## src/rtl/dc_ipu_addr_gen.sv

```systemverilog
// dc_ipu_addr_gen: line-based texture address generator for the IPU scaler.
// Divides tex/img into a fixed-point step, then streams LANES clamped coords per beat.
module dc_ipu_addr_gen #(
    parameter int IMG_SIZE_WIDTH  = 12,
    parameter int TEX_SIZE_WIDTH  = 12,
    parameter int TEX_FRACT_WIDTH = 12,
    parameter int LANES           = 2
) (
    input  logic                                 clk,
    input  logic                                 reset,
    input  logic                                 clr,
    input  logic                                 start,
    output logic                                 start_ready,
    input  logic [IMG_SIZE_WIDTH-1:0]            img_size,
    input  logic [TEX_SIZE_WIDTH-1:0]            tex_size,
    input  logic                                 center,
    output logic                                 err,
    output logic                                 out_valid,
    input  logic                                 out_ready,
    output logic [LANES*TEX_SIZE_WIDTH-1:0]      tex_addr,
    output logic [LANES*TEX_FRACT_WIDTH-1:0]     tex_addr_fract,
    output logic [LANES-1:0]                     lane_mask,
    output logic                                 last
);

    localparam int IW    = IMG_SIZE_WIDTH;
    localparam int TW    = TEX_SIZE_WIDTH;
    localparam int FW    = TEX_FRACT_WIDTH;
    localparam int SW    = TW + FW;
    localparam int LG    = (LANES == 4) ? 2 : (LANES == 2) ? 1 : 0;
    // Extra LG bits keep lanes past the line end from wrapping negative.
    localparam int ACC_W = SW + 2 + LG;
    localparam int CW    = $clog2(SW + 1);
    localparam int BW    = IW + 2;

    typedef enum logic [1:0] {
        S_IDLE,
        S_DIV,
        S_SETUP,
        S_RUN
    } state_t;

    state_t state, state_nxt;

    logic [IW-1:0]  img_r;
    logic [TW-1:0]  tex_r;
    logic           center_r;
    logic [SW-1:0]  quo;
    logic [IW-1:0]  rem;
    logic [CW-1:0]  cnt;
    logic [BW-1:0]  base;
    logic [BW-1:0]  nb;

    logic accept, size_zero, xfer;
    logic div_step, setup_step;
    logic load_first, load_next, line_done;

    logic [IW:0]    rem_sh;
    logic           div_ge;
    logic [IW-1:0]  rem_nxt;

    logic signed [ACC_W-1:0] s_ext, ls, half, p0, maxp;
    logic signed [ACC_W-1:0] off     [LANES];
    logic signed [ACC_W-1:0] off_nxt [LANES];

    logic [LANES*TW-1:0] addr_nxt;
    logic [LANES*FW-1:0] fract_nxt;
    logic [LANES-1:0]    mask_nxt;
    logic                last_nxt;

    assign size_zero = (img_size == '0) | (tex_size == '0);
    assign xfer      = out_valid & out_ready;

    always_ff @(posedge clk or posedge reset) begin
        if (reset) begin
            state <= S_IDLE;
        end else begin
            state <= state_nxt;
        end
    end

    always_comb begin
        state_nxt = state;
        unique case (state)
            S_IDLE:  if (accept && !size_zero) state_nxt = S_DIV;
            S_DIV:   if (cnt == CW'(SW - 1)) state_nxt = S_SETUP;
            S_SETUP: if (cnt == CW'(LANES - 1)) state_nxt = S_RUN;
            S_RUN:   if (line_done) state_nxt = S_IDLE;
            default: state_nxt = S_IDLE;
        endcase
        if (clr) state_nxt = S_IDLE;
    end

    always_comb begin
        start_ready = (state == S_IDLE);
        accept      = start_ready & start & ~clr;
        div_step    = (state == S_DIV);
        setup_step  = (state == S_SETUP);
        load_first  = setup_step & (cnt == CW'(LANES - 1));
        load_next   = (state == S_RUN) & xfer & ~last;
        line_done   = (state == S_RUN) & xfer & last;
    end

    always_ff @(posedge clk or posedge reset) begin
        if (reset) begin
            cnt <= '0;
        end else if (state_nxt != state) begin
            cnt <= '0;
        end else if (div_step | setup_step) begin
            cnt <= cnt + 1'b1;
        end
    end

    // Restoring divider: quo doubles as dividend shifter and quotient.
    assign rem_sh  = {rem, quo[SW-1]};
    assign div_ge  = rem_sh[IW] | (rem_sh[IW-1:0] >= img_r);
    assign rem_nxt = div_ge ? (rem_sh[IW-1:0] - img_r) : rem_sh[IW-1:0];

    always_ff @(posedge clk or posedge reset) begin
        if (reset) begin
            img_r    <= '0;
            tex_r    <= '0;
            center_r <= 1'b0;
            quo      <= '0;
            rem      <= '0;
            err      <= 1'b0;
        end else begin
            err <= accept & size_zero;
            if (accept) begin
                img_r    <= img_size;
                tex_r    <= tex_size;
                center_r <= center;
                quo      <= {tex_size, {FW{1'b0}}};
                rem      <= '0;
            end else if (div_step) begin
                quo <= {quo[SW-2:0], div_ge};
                rem <= rem_nxt;
            end
        end
    end

    assign s_ext = {{(ACC_W - SW){1'b0}}, quo};
    assign ls    = s_ext <<< LG;
    assign half  = ACC_W'(1) << (FW - 1);
    assign p0    = center_r ? ((s_ext >>> 1) - half) : '0;
    assign maxp  = {{(ACC_W - SW){1'b0}}, tex_r - TW'(1), {FW{1'b0}}};

    always_comb begin
        for (int k = 0; k < LANES; k++) begin
            off_nxt[k] = off[k];
        end
        if (setup_step) begin
            if (cnt == '0) off_nxt[0] = p0;
            for (int k = 1; k < LANES; k++) begin
                if (cnt == CW'(k)) off_nxt[k] = off[k-1] + s_ext;
            end
        end
        if (load_next) begin
            for (int k = 0; k < LANES; k++) begin
                off_nxt[k] = off[k] + ls;
            end
        end
    end

    always_ff @(posedge clk or posedge reset) begin
        if (reset) begin
            for (int k = 0; k < LANES; k++) begin
                off[k] <= '0;
            end
        end else begin
            for (int k = 0; k < LANES; k++) begin
                off[k] <= off_nxt[k];
            end
        end
    end

    assign nb = load_first ? '0 : (base + BW'(LANES));

    always_comb begin
        addr_nxt  = '0;
        fract_nxt = '0;
        mask_nxt  = '0;
        for (int k = 0; k < LANES; k++) begin
            if (off_nxt[k] < 0) begin
                addr_nxt[k*TW +: TW]  = '0;
                fract_nxt[k*FW +: FW] = '0;
            end else if (off_nxt[k] > maxp) begin
                addr_nxt[k*TW +: TW]  = tex_r - TW'(1);
                fract_nxt[k*FW +: FW] = '0;
            end else begin
                addr_nxt[k*TW +: TW]  = off_nxt[k][SW-1:FW];
                fract_nxt[k*FW +: FW] = off_nxt[k][FW-1:0];
            end
            mask_nxt[k] = (nb + BW'(k)) < BW'(img_r);
        end
        last_nxt = (nb + BW'(LANES)) >= BW'(img_r);
    end

    always_ff @(posedge clk or posedge reset) begin
        if (reset) begin
            out_valid      <= 1'b0;
            last           <= 1'b0;
            tex_addr       <= '0;
            tex_addr_fract <= '0;
            lane_mask      <= '0;
            base           <= '0;
        end else if (clr) begin
            out_valid <= 1'b0;
            last      <= 1'b0;
        end else if (load_first | load_next) begin
            out_valid      <= 1'b1;
            last           <= last_nxt;
            tex_addr       <= addr_nxt;
            tex_addr_fract <= fract_nxt;
            lane_mask      <= mask_nxt;
            base           <= nb;
        end else if (line_done) begin
            out_valid <= 1'b0;
            last      <= 1'b0;
        end
    end

endmodule

```

## config.mk

```make
export PLATFORM = ihp-sg13g2
export DESIGN_NAME = dc_ipu_addr_gen
export DESIGN_NICKNAME = d
export VERILOG_FILES = /design/src/rtl/dc_ipu_addr_gen.sv
export SDC_FILE = /design/constraint.sdc
export NUM_CORES = 1
export LEC_CHECK = 0
export BUFFER_PORTS_ARGS = -buffer_cell sg13g2_buf_2
export CORE_MARGIN = 17
export CORE_UTILIZATION = 60
export DETAILED_ROUTE_END_ITERATION = 6
export GPL_ROUTABILITY_DRIVEN = 0
export PLACE_DENSITY = 0.79
export RECOVER_POWER = 25
export SLEW_MARGIN = 20
export SYNTH_ARGS = -nofsm -noshare
export SYNTH_HDL_FRONTEND = slang
export SYNTH_SLANG_ARGS = --single-unit
```

## constraint.sdc

```tcl
create_clock -name clk -period 10 [get_ports clk]
set_input_delay 2 -clock clk [delete_from_list [all_inputs] [get_ports clk]]
set_output_delay 2 -clock clk [all_outputs]
set_load 0.05 [all_outputs]
```

==> results of run 1 <==
==> cells in the final DEF (no fill, tap or decap), types with 29 or more instances in the layout <==
cell and count:
nand2_1 276, o21ai_1 255, buf_1 213, dfrbpq_1 189, nor2_1 169, inv_1 135
a21oi_1 131, nand3_1 114, xnor2_1 102, and2_1 80, a221oi_1 74, nor3_1 72
buf_2 63, a21o_1 62, a22oi_1 52, mux2_1 48, xor2_1 47, nand4_1 45
nand2b_1 40, or2_1 39, buf_8 33, and3_1 29
==> state kept, by name, summed over array words and instances, names as in the netlist <==
name and cells:
out_valid 1, state 2, img_r 12, last 1, tex_r 12, center_r 1
err 1, cnt 5, base 14, tex_addr 24, off 54, lane_mask 2
rem 12, tex_addr_fract 24, quo 24
==> metal layers <==
metal   vias to the layer above  global-route usage, %  part of all wire, %  wire (um)
Metal5                        -                0.03942                 0.25        180
Metal1                     8439                      -                    -          -
Metal3                     1024                  20.37                   44      31420
Metal4                       22                 0.9894                  9.3       6687
Metal2                     8196                  32.56                   47      33770
==> final cells by class <==
| class | count | area [um2] | area share [%] |
|---|---|---|---|
| multi-input cells | 1791 | 18160 | 57.11 |
| repair buffers | 276 | 2117 | 6.658 |
| inverters | 135 | 743.9 | 2.339 |
| clock buffers | 49 | 1504 | 4.730 |
| flip-flops and latches | 189 | 9259 | 29.11 |
| clock inverters | 3 | 16.33 | 0.05135 |
==> through the flow <==
step           hold WS (ns)  worst slack [ns]
6_report             0.2792             4.456
5_1_grt              0.3041             4.200
4_1_cts              0.2829             4.553
3_5_place_dp         0.2753             4.118
3_3_place_gp         0.2695             4.317
2_1_floorplan        0.2821             4.585
==> Yosys cell counts, types with 8 or more instances <==
cell / instances
a221oi_1: 74
nor2_2: 8
a21o_1: 62
xor2_1: 47
nand2b_1: 40
and3_1: 29
nor4_1: 27
mux2_1: 48
and2_1: 80
and4_1: 18
nor2b_1: 23
buf_4: 35
nor3_1: 72
or4_1: 20
nand3_1: 114
a22oi_1: 52
xnor2_1: 102
nand4_1: 45
nor2_1: 169
o21ai_1: 255
inv_1: 132
dfrbpq_1: 189
buf_16: 13
buf_2: 60
or2_1: 39
or3_1: 11
nand2_1: 276
nand3b_1: 21
buf_1: 183
buf_8: 39
a21oi_1: 131
==> power groups by stage <==
stage | Sequential (mW) | Clock (mW) | Combinational [mW]
after global routing | 1.14 | 0.764 | 0.521
after global placement | 1.14 | 0 | 0.448
after detailed placement | 1.14 | 0 | 0.462
final | 1.13 | 0.729 | 0.479
after CTS | 1.13 | 0.730 | 0.466
after floorplan | 1.11 | 0 | 0.459
==> logic make-up (layout without fill, tap and decap cells) <==
kind of cell	after synthesis	count (layout)	share of synthesized area, %
flops	189	189	28.84
simple gates	1015	1015	28.46
compound gates	579	579	18.69
buf+inv	468	463	14.57
mux	48	48	2.712
xor+xnor	149	149	6.736
==> critical path, cell delays in order <==
cell and delay (ns):
buf_2 0.05, and4_1 0.19, nor2b_1 0.25, buf_1 0.27, buf_1 0.21, nor2_1 0.14, buf_1 0.26, a22oi_1 0.14
and4_1 0.22, xnor2_1 0.13, nand2b_1 0.10, a21oi_1 0.04, o21ai_1 0.13, a22oi_1 0.16, o21ai_1 0.14, o21ai_1 0.09
nand3_1 0.06, nand4_1 0.56, or2_2 0.32, buf_1 0.18, o21ai_1 0.13
==> final timing paths <==
kind / slack (ns) / cells after the start / to / start
min in group asynchronous: 1.95 / 2 / tex_r[6] / reset
hold reg to reg: 0.28 / 2 / tex_addr_fract[8] / tex_addr_fract[8]
max in group asynchronous: 6.63 / 7 / off[5] / reset
setup reg to reg: 5.45 / 19 / tex_addr_fract[4] / off[28]
setup / recovery: 4.46 / 21 / tex_addr_fract[4] / out_ready
hold / removal: 0.28 / 2 / tex_addr_fract[8] / tex_addr_fract[8]
==> impl_metrics.toml, run 1 <==
[floorplan]
num_io_pins = 84
die-area_um2 = 70400
num_rows = 60
die_width_um = 265.3
taps = 0
coreArea_um2 = 52360
start_util_pct = 61.32
fp.dieH_um = 265.3

[clock_tree]
clk_latency_ns = 0.38
cts_setup_buffers = 0
clock_path_buffers = 3
clock_sinks = 189
cts_tree = "built"
cts-resized-gates = 0
clkTransAtPathRegs_ns = 0.03
h-tree-depth = 5
cts_root_buf = "buf_8"
hold_buffers = 0
cts_buffers = 49

[pwr]
swShare_pct = 25.82
power.share.clock_pct = 31.2
pwr-share-comb_pct = 20.5
p_switching_mw = 0.6035
power.density_nw_per_um2 = 73.51
sequentialPowerShare_pct = 48.4
power.total_mw = 2.338
ir_drop_mv = 3.684
power.leakage_nw = 1447
intPower_mw = 1.733

[synth]
synth_cells = 2448
seq_area_frac_synth_pct = 28.84
netlist.area_leader.share_pct = 28.84
synth_fp_nets = 2478
synthFlopType = "dfrbpq_1"
synth_warnings = 1
synth_top_area_cell = "dfrbpq_1"
synth_area_um2 = 32110
syn_avg_cell_area_um2 = 13.12
ys_top_cells_by_area = "dfrbpq_1 (29%), o21ai_1 (7.2%), nand2_1 (6.2%)"
ys_types = 42
synth-seq-cells = 189

[route]
drc = 0
wire_per_inst_um = 29.49
dr_total_vias = 17680
routed_wl_um = 72060
ant_nets = 0
drt_first_iter_violations = 1573
routed_via_density = 7.237
dr.pass1.iters = 5

[global_route]
gr-total-overflow = 0
grt_pass1_vias = 16430
antenna_found_initial = 0
track_usage_pct = 13.16
grt_start_max_net_pins = 17
grt_pass1_wl_um = 111000

[place]
hpwl_um = 57050
portBuffers = 83
placed_area_um2 = 30330
dp.cells = 2391

[cells_and_area]
final_cells = 2443
drive_gt1_share_pct = 6.140
n_antenna_cell = 0
fin_area_um2 = 31800
n_fill_cell = 2840
final_util_pct = 60.73
final_nets = 2472
syn2layout_area_growth_pct = -0.9550

[run]
drv_cap = 0

[critical_path]
startpoint_type = "input pin"
arrival_ns = 5.78
worst_setup_path_end_kind = "register"
path_class = "input pin to register"
cp_max_fo = 8
crit_required_ns = 10.24

[timing]
drv_slew = 0
fmax_mhz = 180.4
final-hold-violation-count = 0
relSlewSlack_pct = 73.49
finClkSkew_ns = 0.008863
tns_ns = 0
fin_crit_sh_pct = 55.44
grt_setup_unrepaired = "no"
period_minus_slack_ns = 5.544
drv_fanout = 1
worstMarginPinSlew_ns = 0.6648
finalSetupViolCount = 0

[run_status]
failed_checks = "max-fanout violations"
outcome = "complete, but fails checks"

[hold_path]
hold_path.class = "register to register"
Power figures use the tool's default switching activity.
==> run 2: changes to the inputs <==
--- a/config.mk
+++ b/config.mk
@@ -5,12 +5,13 @@
 export SDC_FILE = /design/constraint.sdc
 export NUM_CORES = 1
 export LEC_CHECK = 0
+export ABC_AREA = 1
 export BUFFER_PORTS_ARGS = -buffer_cell sg13g2_buf_2
 export CORE_MARGIN = 17
 export CORE_UTILIZATION = 60
 export DETAILED_ROUTE_END_ITERATION = 6
 export GPL_ROUTABILITY_DRIVEN = 0
-export PLACE_DENSITY = 0.79
+export PLACE_DENSITY = 0.8
 export RECOVER_POWER = 25
 export SLEW_MARGIN = 20
 export SYNTH_ARGS = -nofsm -noshare
==> constraint.sdc (replaced) <==
create_clock -name clk -period 5.47 [get_ports clk]
set_input_delay 1.094 -clock clk [delete_from_list [all_inputs] [get_ports clk]]
set_output_delay 1.094 -clock clk [all_outputs]
set_load 0.05 [all_outputs]
==> run 2 against run 1 <==
Net effect: the run still ends with max-fanout violations unresolved; clock power is 81% higher; highest routed layer unchanged; largest power group unchanged; combinational power increased by 110%; hold slack better by 0.0093 ns; die area is 18% lower; largest cell class unchanged; routed wire length is 25% lower; register-to-register slack got worse by 4.4 ns.
==> impl_metrics.toml, run 2 <==
[cells_and_area]
n_antenna_cell = 0
final_nets = 2287
final_util_pct = 66.50
final_common_cell = "nand2_1"
drive_gt1_share_pct = 8.902
top_register = "off"
largest_reg_flops = 54
syn2layout_area_growth_pct = 7.481
final_cell_mix = "nand2_1 (502), inv_1 (297), dfrbpq_1 (189)"

[route]
drc = 0
routed_wl_um = 54030
wire_per_inst_um = 23.93
dr.pass1.iters = 5
routed_via_density = 6.274
drt_first_iter_violations = 952
dr_total_vias = 14170
ant_nets = 0

[clock_tree]
h-tree-depth = 5
cts_tree = "built"
clock_sinks = 189
cts-resized-gates = 0
cts_buffers = 49
clock_path_buffers = 3
clkTransAtPathRegs_ns = 0.03
cts_setup_buffers = 0
hold_buffers = 0
clk_latency_ns = 0.37
cts_root_buf = "buf_8"

[timing]
grt_setup_unrepaired = "no"
fmax_mhz = 228.0
fin_crit_sh_pct = 80.17
worstMarginPinSlew_ns = 0.8557
period_minus_slack_ns = 4.385
drv_slew = 0
tns_ns = 0
finalSetupViolCount = 0
relSlewSlack_pct = 65.87
final-hold-violation-count = 0
fin_ws_ns = 1.085
drv_fanout = 1
finClkSkew_ns = 0.005164

[synth]
synth_cells = 2146
synth-seq-cells = 189
synthFlopType = "dfrbpq_1"
syn_avg_cell_area_um2 = 11.87
ys_top_cells_by_area = "dfrbpq_1 (36%), nand2_1 (14%), inv_1 (6.3%)"
synth_fp_nets = 2176
yosysMostFrequentCell = "nand2_1"
netlist.area_leader.share_pct = 36.36
ys_types = 35
yosys-top-cells-count = "nand2_1 (502), inv_1 (294), dfrbpq_1 (189)"
seq_area_frac_synth_pct = 36.36
synth_top_area_cell = "dfrbpq_1"
synth_warnings = 1
synth_area_um2 = 25470

[pwr]
ir_drop_mv = 9.930
intPower_mw = 3.263
p_switching_mw = 1.226
pwr-share-comb_pct = 22.7
power.density_nw_per_um2 = 164.0
sequentialPowerShare_pct = 48.0
swShare_pct = 27.30
power.share.clock_pct = 29.4
power.leakage_nw = 998.2
power.total_mw = 4.490

[global_route]
grt_pass1_wl_um = 86230
grt_pass1_vias = 13620
gr-total-overflow = 0
antenna_found_initial = 0
grt_start_max_net_pins = 17
track_usage_pct = 12.38

[hold_path]
hp-start = "tex_addr[6]"
hold_path.class = "register to register"
whs_endpoint = "tex_addr[6]"
hold_depth = 2

[floorplan]
coreArea_um2 = 41160
fp.dieH_um = 240.0
taps = 0
die_width_um = 240.0
num_io_pins = 84
die-area_um2 = 57610
num_rows = 53
start_util_pct = 61.87

[critical_path]
path_class = "register to register"
reg2reg_to = "tex_addr_fract[12]"
arrival_ns = 4.62
crit_required_ns = 5.71
r2r_setup_slack_ns = 1.08
cp_max_fo = 8
cp.buffers_inverters = 3
regToRegStartpoint = "state[1]"
worst_setup_path_end_kind = "register"
r2r_cells = 27
slowest_delay_ns = 0.70
worst_path_max_delay_cell = "nor3_1"
crit_top_cell = "nand2_2"
path_delay_family = "simple AND/OR/NAND/NOR gates"
startpoint_type = "register"

[place]
hpwl_um = 42980
portBuffers = 83
place_ws_ns = 0.9289

[run_status]
failed_checks = "max-fanout violations"
outcome = "complete, but fails checks"

[run]
drv_cap = 0
[run 2: changes by cell type after synthesis, moves of 67 or more]
cell	before	now
o21ai_1	255	164
nand2_1	276	502
and2_1	80	13
a221oi_1	74	5
inv_1	132	294
buf_1	183	108
[run 2: logic make-up after synthesis]
logic type,Yosys count,share of synthesized area [%]
AO/OA/AOI/OAI,357,13.41
XOR/XNOR,64,3.648
buffers and inverters,434,11.06
flip-flops,189,36.36
multiplexers,7,0.4988
AND/OR/NAND/NOR,1095,35.02
[run 2: layout make-up]
cell class / instances / area, um2
Sequential cell: 189 / 9259
Clock inverter: 3 / 16.33
Timing Repair Buffer: 198 / 1579
Clock buffer: 49 / 1504
Fill cell: 2205 / 13790
Multi-Input combinational cell: 1523 / 13390
Inverter: 296 / 1622
[run 2: stage by stage]
stage / cells / instance area [um2] / hold slack [ns]
final: 2258 / 27370 / 0.2885
after global routing: 2258 / 27370 / 0.3083
after CTS: 2258 / 27380 / 0.2925
after detailed placement: 2206 / 25860 / 0.2827
after global placement: 2206 / 25860 / 0.2806
after floorplan: 2146 / 25470 / 0.2772
[run 2: power by group through the flow]
stage / Clock [mW] / Combinational, mW / Sequential, mW
after global placement: 0 / 0.960 / 2.16
after floorplan: 0 / 0.837 / 2.13
final: 1.32 / 1.02 / 2.15
after detailed placement: 0 / 0.991 / 2.17
after CTS: 1.32 / 1.00 / 2.15
after global routing: 1.38 / 1.14 / 2.17
[run 2: how the worst max path moves through the flow]
stage / to / from / cells past startpoint
after floorplan: base[0] / reset / 1
after global placement: tex_addr_fract[13] / out_ready / 29
after detailed placement: tex_addr_fract[12] / out_ready / 29
after CTS: tex_addr_fract[12] / state[1] / 27
after global routing: tex_addr_fract[13] / state[1] / 27
final: tex_addr_fract[12] / state[1] / 27
[run 2: routing by layer]
| metal | GRT usage, % | wire [um] | vias up |
|---|---|---|---|
| Metal3 | 19.23 | 23360 | 567 |
| Metal5 | 0 | 48 | - |
| Metal4 | 0.3785 | 3638 | 6 |
| Metal1 | - | - | 7171 |
| Metal2 | 31.25 | 26980 | 6423 |
[run 2: worst reg2reg max path: cells and delay by family, from the launching register on]
family / cells / stage delay (ns)
flip-flops: 1 / 0.20
AND/OR/NAND/NOR: 20 / 2.91
buffers and inverters: 3 / 0.75
AO/OA/AOI/OAI: 4 / 0.40
==> run 3: changes to the inputs <==
--- a/config.mk
+++ b/config.mk
@@ -8,7 +8,7 @@
 export ABC_AREA = 1
 export BUFFER_PORTS_ARGS = -buffer_cell sg13g2_buf_2
 export CORE_MARGIN = 17
-export CORE_UTILIZATION = 60
+export CORE_UTILIZATION = 57
 export DETAILED_ROUTE_END_ITERATION = 6
 export GPL_ROUTABILITY_DRIVEN = 0
 export PLACE_DENSITY = 0.8
==> constraint.sdc (replaced) <==
create_clock -name clk -period 3.82 [get_ports clk]
set_input_delay 0.764 -clock clk [delete_from_list [all_inputs] [get_ports clk]]
set_output_delay 0.764 -clock clk [all_outputs]
set_load 0.05 [all_outputs]
==> run 3 against run 2 <==
Net effect: critical path type unchanged; worst setup slack got worse by 0.82 ns; largest power group unchanged; the run still ends with max-fanout violations unresolved; highest routed layer unchanged; total power rose by 45%; clock power rose by 44%; first-iteration DRC count rose by 16%; count of clock-buffer cells in the layout did not move; flip-flop and latch count did not move; hold slack barely moved; sequential power rose by 43%; utilization fell by 3.0 points; register-to-register slack got worse by 0.82 ns.
==> impl_metrics.toml, run 3 (synthesized netlist as in run 2, its figures left out) <==
[timing]
finalSetupViolCount = 0
drv_slew = 0
relSlewSlack_pct = 85.66
fin_hold_ws_ns = 0.2890
grt_setup_unrepaired = "yes"
final-hold-violation-count = 0
drv_fanout = 1
finClkSkew_ns = 0.008278
fin_crit_sh_pct = 92.97
period_minus_slack_ns = 3.552
worstMarginPinSlew_ns = 0.3597
fmax_mhz = 281.6

[route]
drc = 0
routed_via_density = 6.308
drt_first_iter_violations = 1100
dr.pass1.iters = 5
routed_wl_um = 55980
wire_per_inst_um = 24.39
ant_nets = 0
dr_total_vias = 14480

[clock_tree]
clock_sinks = 189
hold_buffers = 0
h-tree-depth = 5
cts_tree = "built"
cts_buffers = 49
clock_path_buffers = 3
clk_latency_ns = 0.38
cts_root_buf = "buf_8"
clkTransAtPathRegs_ns = 0.03

[critical_path]
worst_path_max_delay_cell = "dfrbpq_1"
cp.buffers_inverters = 3
arrival_ns = 3.81
crit_top_cell = "nand2_2"
cp-startpoint = "quo[2]"
path_class = "register to register"
regToRegStartpoint = "quo[2]"
slowest_delay_ns = 0.23
cp_max_fo = 7
startpoint_type = "register"
r2r_cells = 39
path_delay_family = "simple AND/OR/NAND/NOR gates"
worst_setup_path_end_kind = "register"
crit_required_ns = 4.08
crit_cells = 39

[cells_and_area]
final_cells = 2295
final_common_cell = "nand2_1"
final_cell_mix = "nand2_1 (500), inv_1 (297), nor2_1 (187)"
drive_gt1_share_pct = 10.15
n_fill_cell = 2324
final_nets = 2324
n_antenna_cell = 0
top_register = "off"
syn2layout_area_growth_pct = 9.220
final_util_pct = 63.49
largest_reg_flops = 54

[pwr]
power.total_mw = 6.493
ir_drop_mv = 5.347
power.leakage_nw = 1154
power.density_nw_per_um2 = 233.5

[hold_path]
hold_depth = 2
hold_path.class = "register to register"
hp-start = "tex_addr[15]"

[global_route]
grt_start_max_net_pins = 17
track_usage_pct = 12.01
grt_pass1_wl_um = 87460
grt_pass1_vias = 13690
grtUsagemetal4_pct = 0.2592
gr-total-overflow = 0
grt_most_used_layer = "Metal2"
use_metal2_pct = 30.81
antenna_found_initial = 0
use_metal3_pct = 18.35

[place]
hpwl_um = 44070
dp.cells = 2226
portBuffers = 83

[floorplan]
fp.dieH_um = 245.4
taps = 0
die-area_um2 = 60200
start_util_pct = 58.13
num_rows = 55
num_io_pins = 84
coreArea_um2 = 43810
die_width_um = 245.4

[run]
drv_cap = 0

[run_status]
failed_checks = "max-fanout violations"
outcome = "complete, but fails checks"
[run 3: changes by cell type in the layout (fill, tap and decap cells not counted), moves of 2 or more]
cell	delta
buf_1	+14
buf_2	+14
buf_4	+4
buf_8	+5
dfrbpq_1	-3
dfrbpq_2	+3
nand2_1	-2
nand2_2	+2
nor3_1	-2
nor3_2	+2
[run 3: final cells by class]
type	instances	area, um2	share of cell area, %
sequential	189	9264	33.31
inverter	296	1622	5.832
clock inverter	3	16.33	0.05871
timing repair buffer	235	1983	7.130
clock buffer	49	1504	5.408
multi-input combinational	1523	13420	48.26
[run 3: stage by stage]
| stage | area, um2 | setup slack [ns] | TNS [ns] |
|---|---|---|---|
| after global placement | 26080 | 0.1488 | 0 |
| after floorplan | 25470 | 0.6791 | 0 |
| after detailed placement | 26080 | 0.01212 | 0 |
| after CTS | 27600 | 0.01076 | 0 |
| final | 27810 | 0.2684 | 0 |
| after global routing | 27810 | -0.08489 | -0.4334 |
[run 3: path summary, 6_finish.rpt]
path / end / slack [ns]
min reg2reg: tex_addr[15] / 0.29
min in group asynchronous: off[51] / 0.82
max in group asynchronous: off[15] / 2.14
max reg2reg: tex_addr[12] / 0.27
max: tex_addr[12] / 0.27
min: tex_addr[15] / 0.29
[run 3: where the power goes]
| group | internal (mW) | total (mW) | switching (mW) |
|---|---|---|---|
| logic | 0.537 | 1.51 | 0.975 |
| registers | 2.92 | 3.08 | 0.167 |
| clock network | 1.25 | 1.90 | 0.650 |
| total | 4.70 | 6.49 | 1.79 |
[run 3: repair_timing]
item,in CTS,in global routing
resized for setup,0,17
endpoints found under the setup margin,0,48
setup buffers,0,17
[run 3: metal layers]
| metal | part of all wire (%) | wire, um |
|---|---|---|
| Metal5 | 0.073 | 41 |
| Metal4 | 7.2 | 4054 |
| Metal3 | 43 | 23920 |
| Metal2 | 50 | 27970 |
[run 3: worst reg2reg max path, delay by kind of cell (launching register included)]
family,cells,stage delay (ns)
and+or+nand+nor,36,2.82
DFF,1,0.23
buffers and inverters,3,0.39
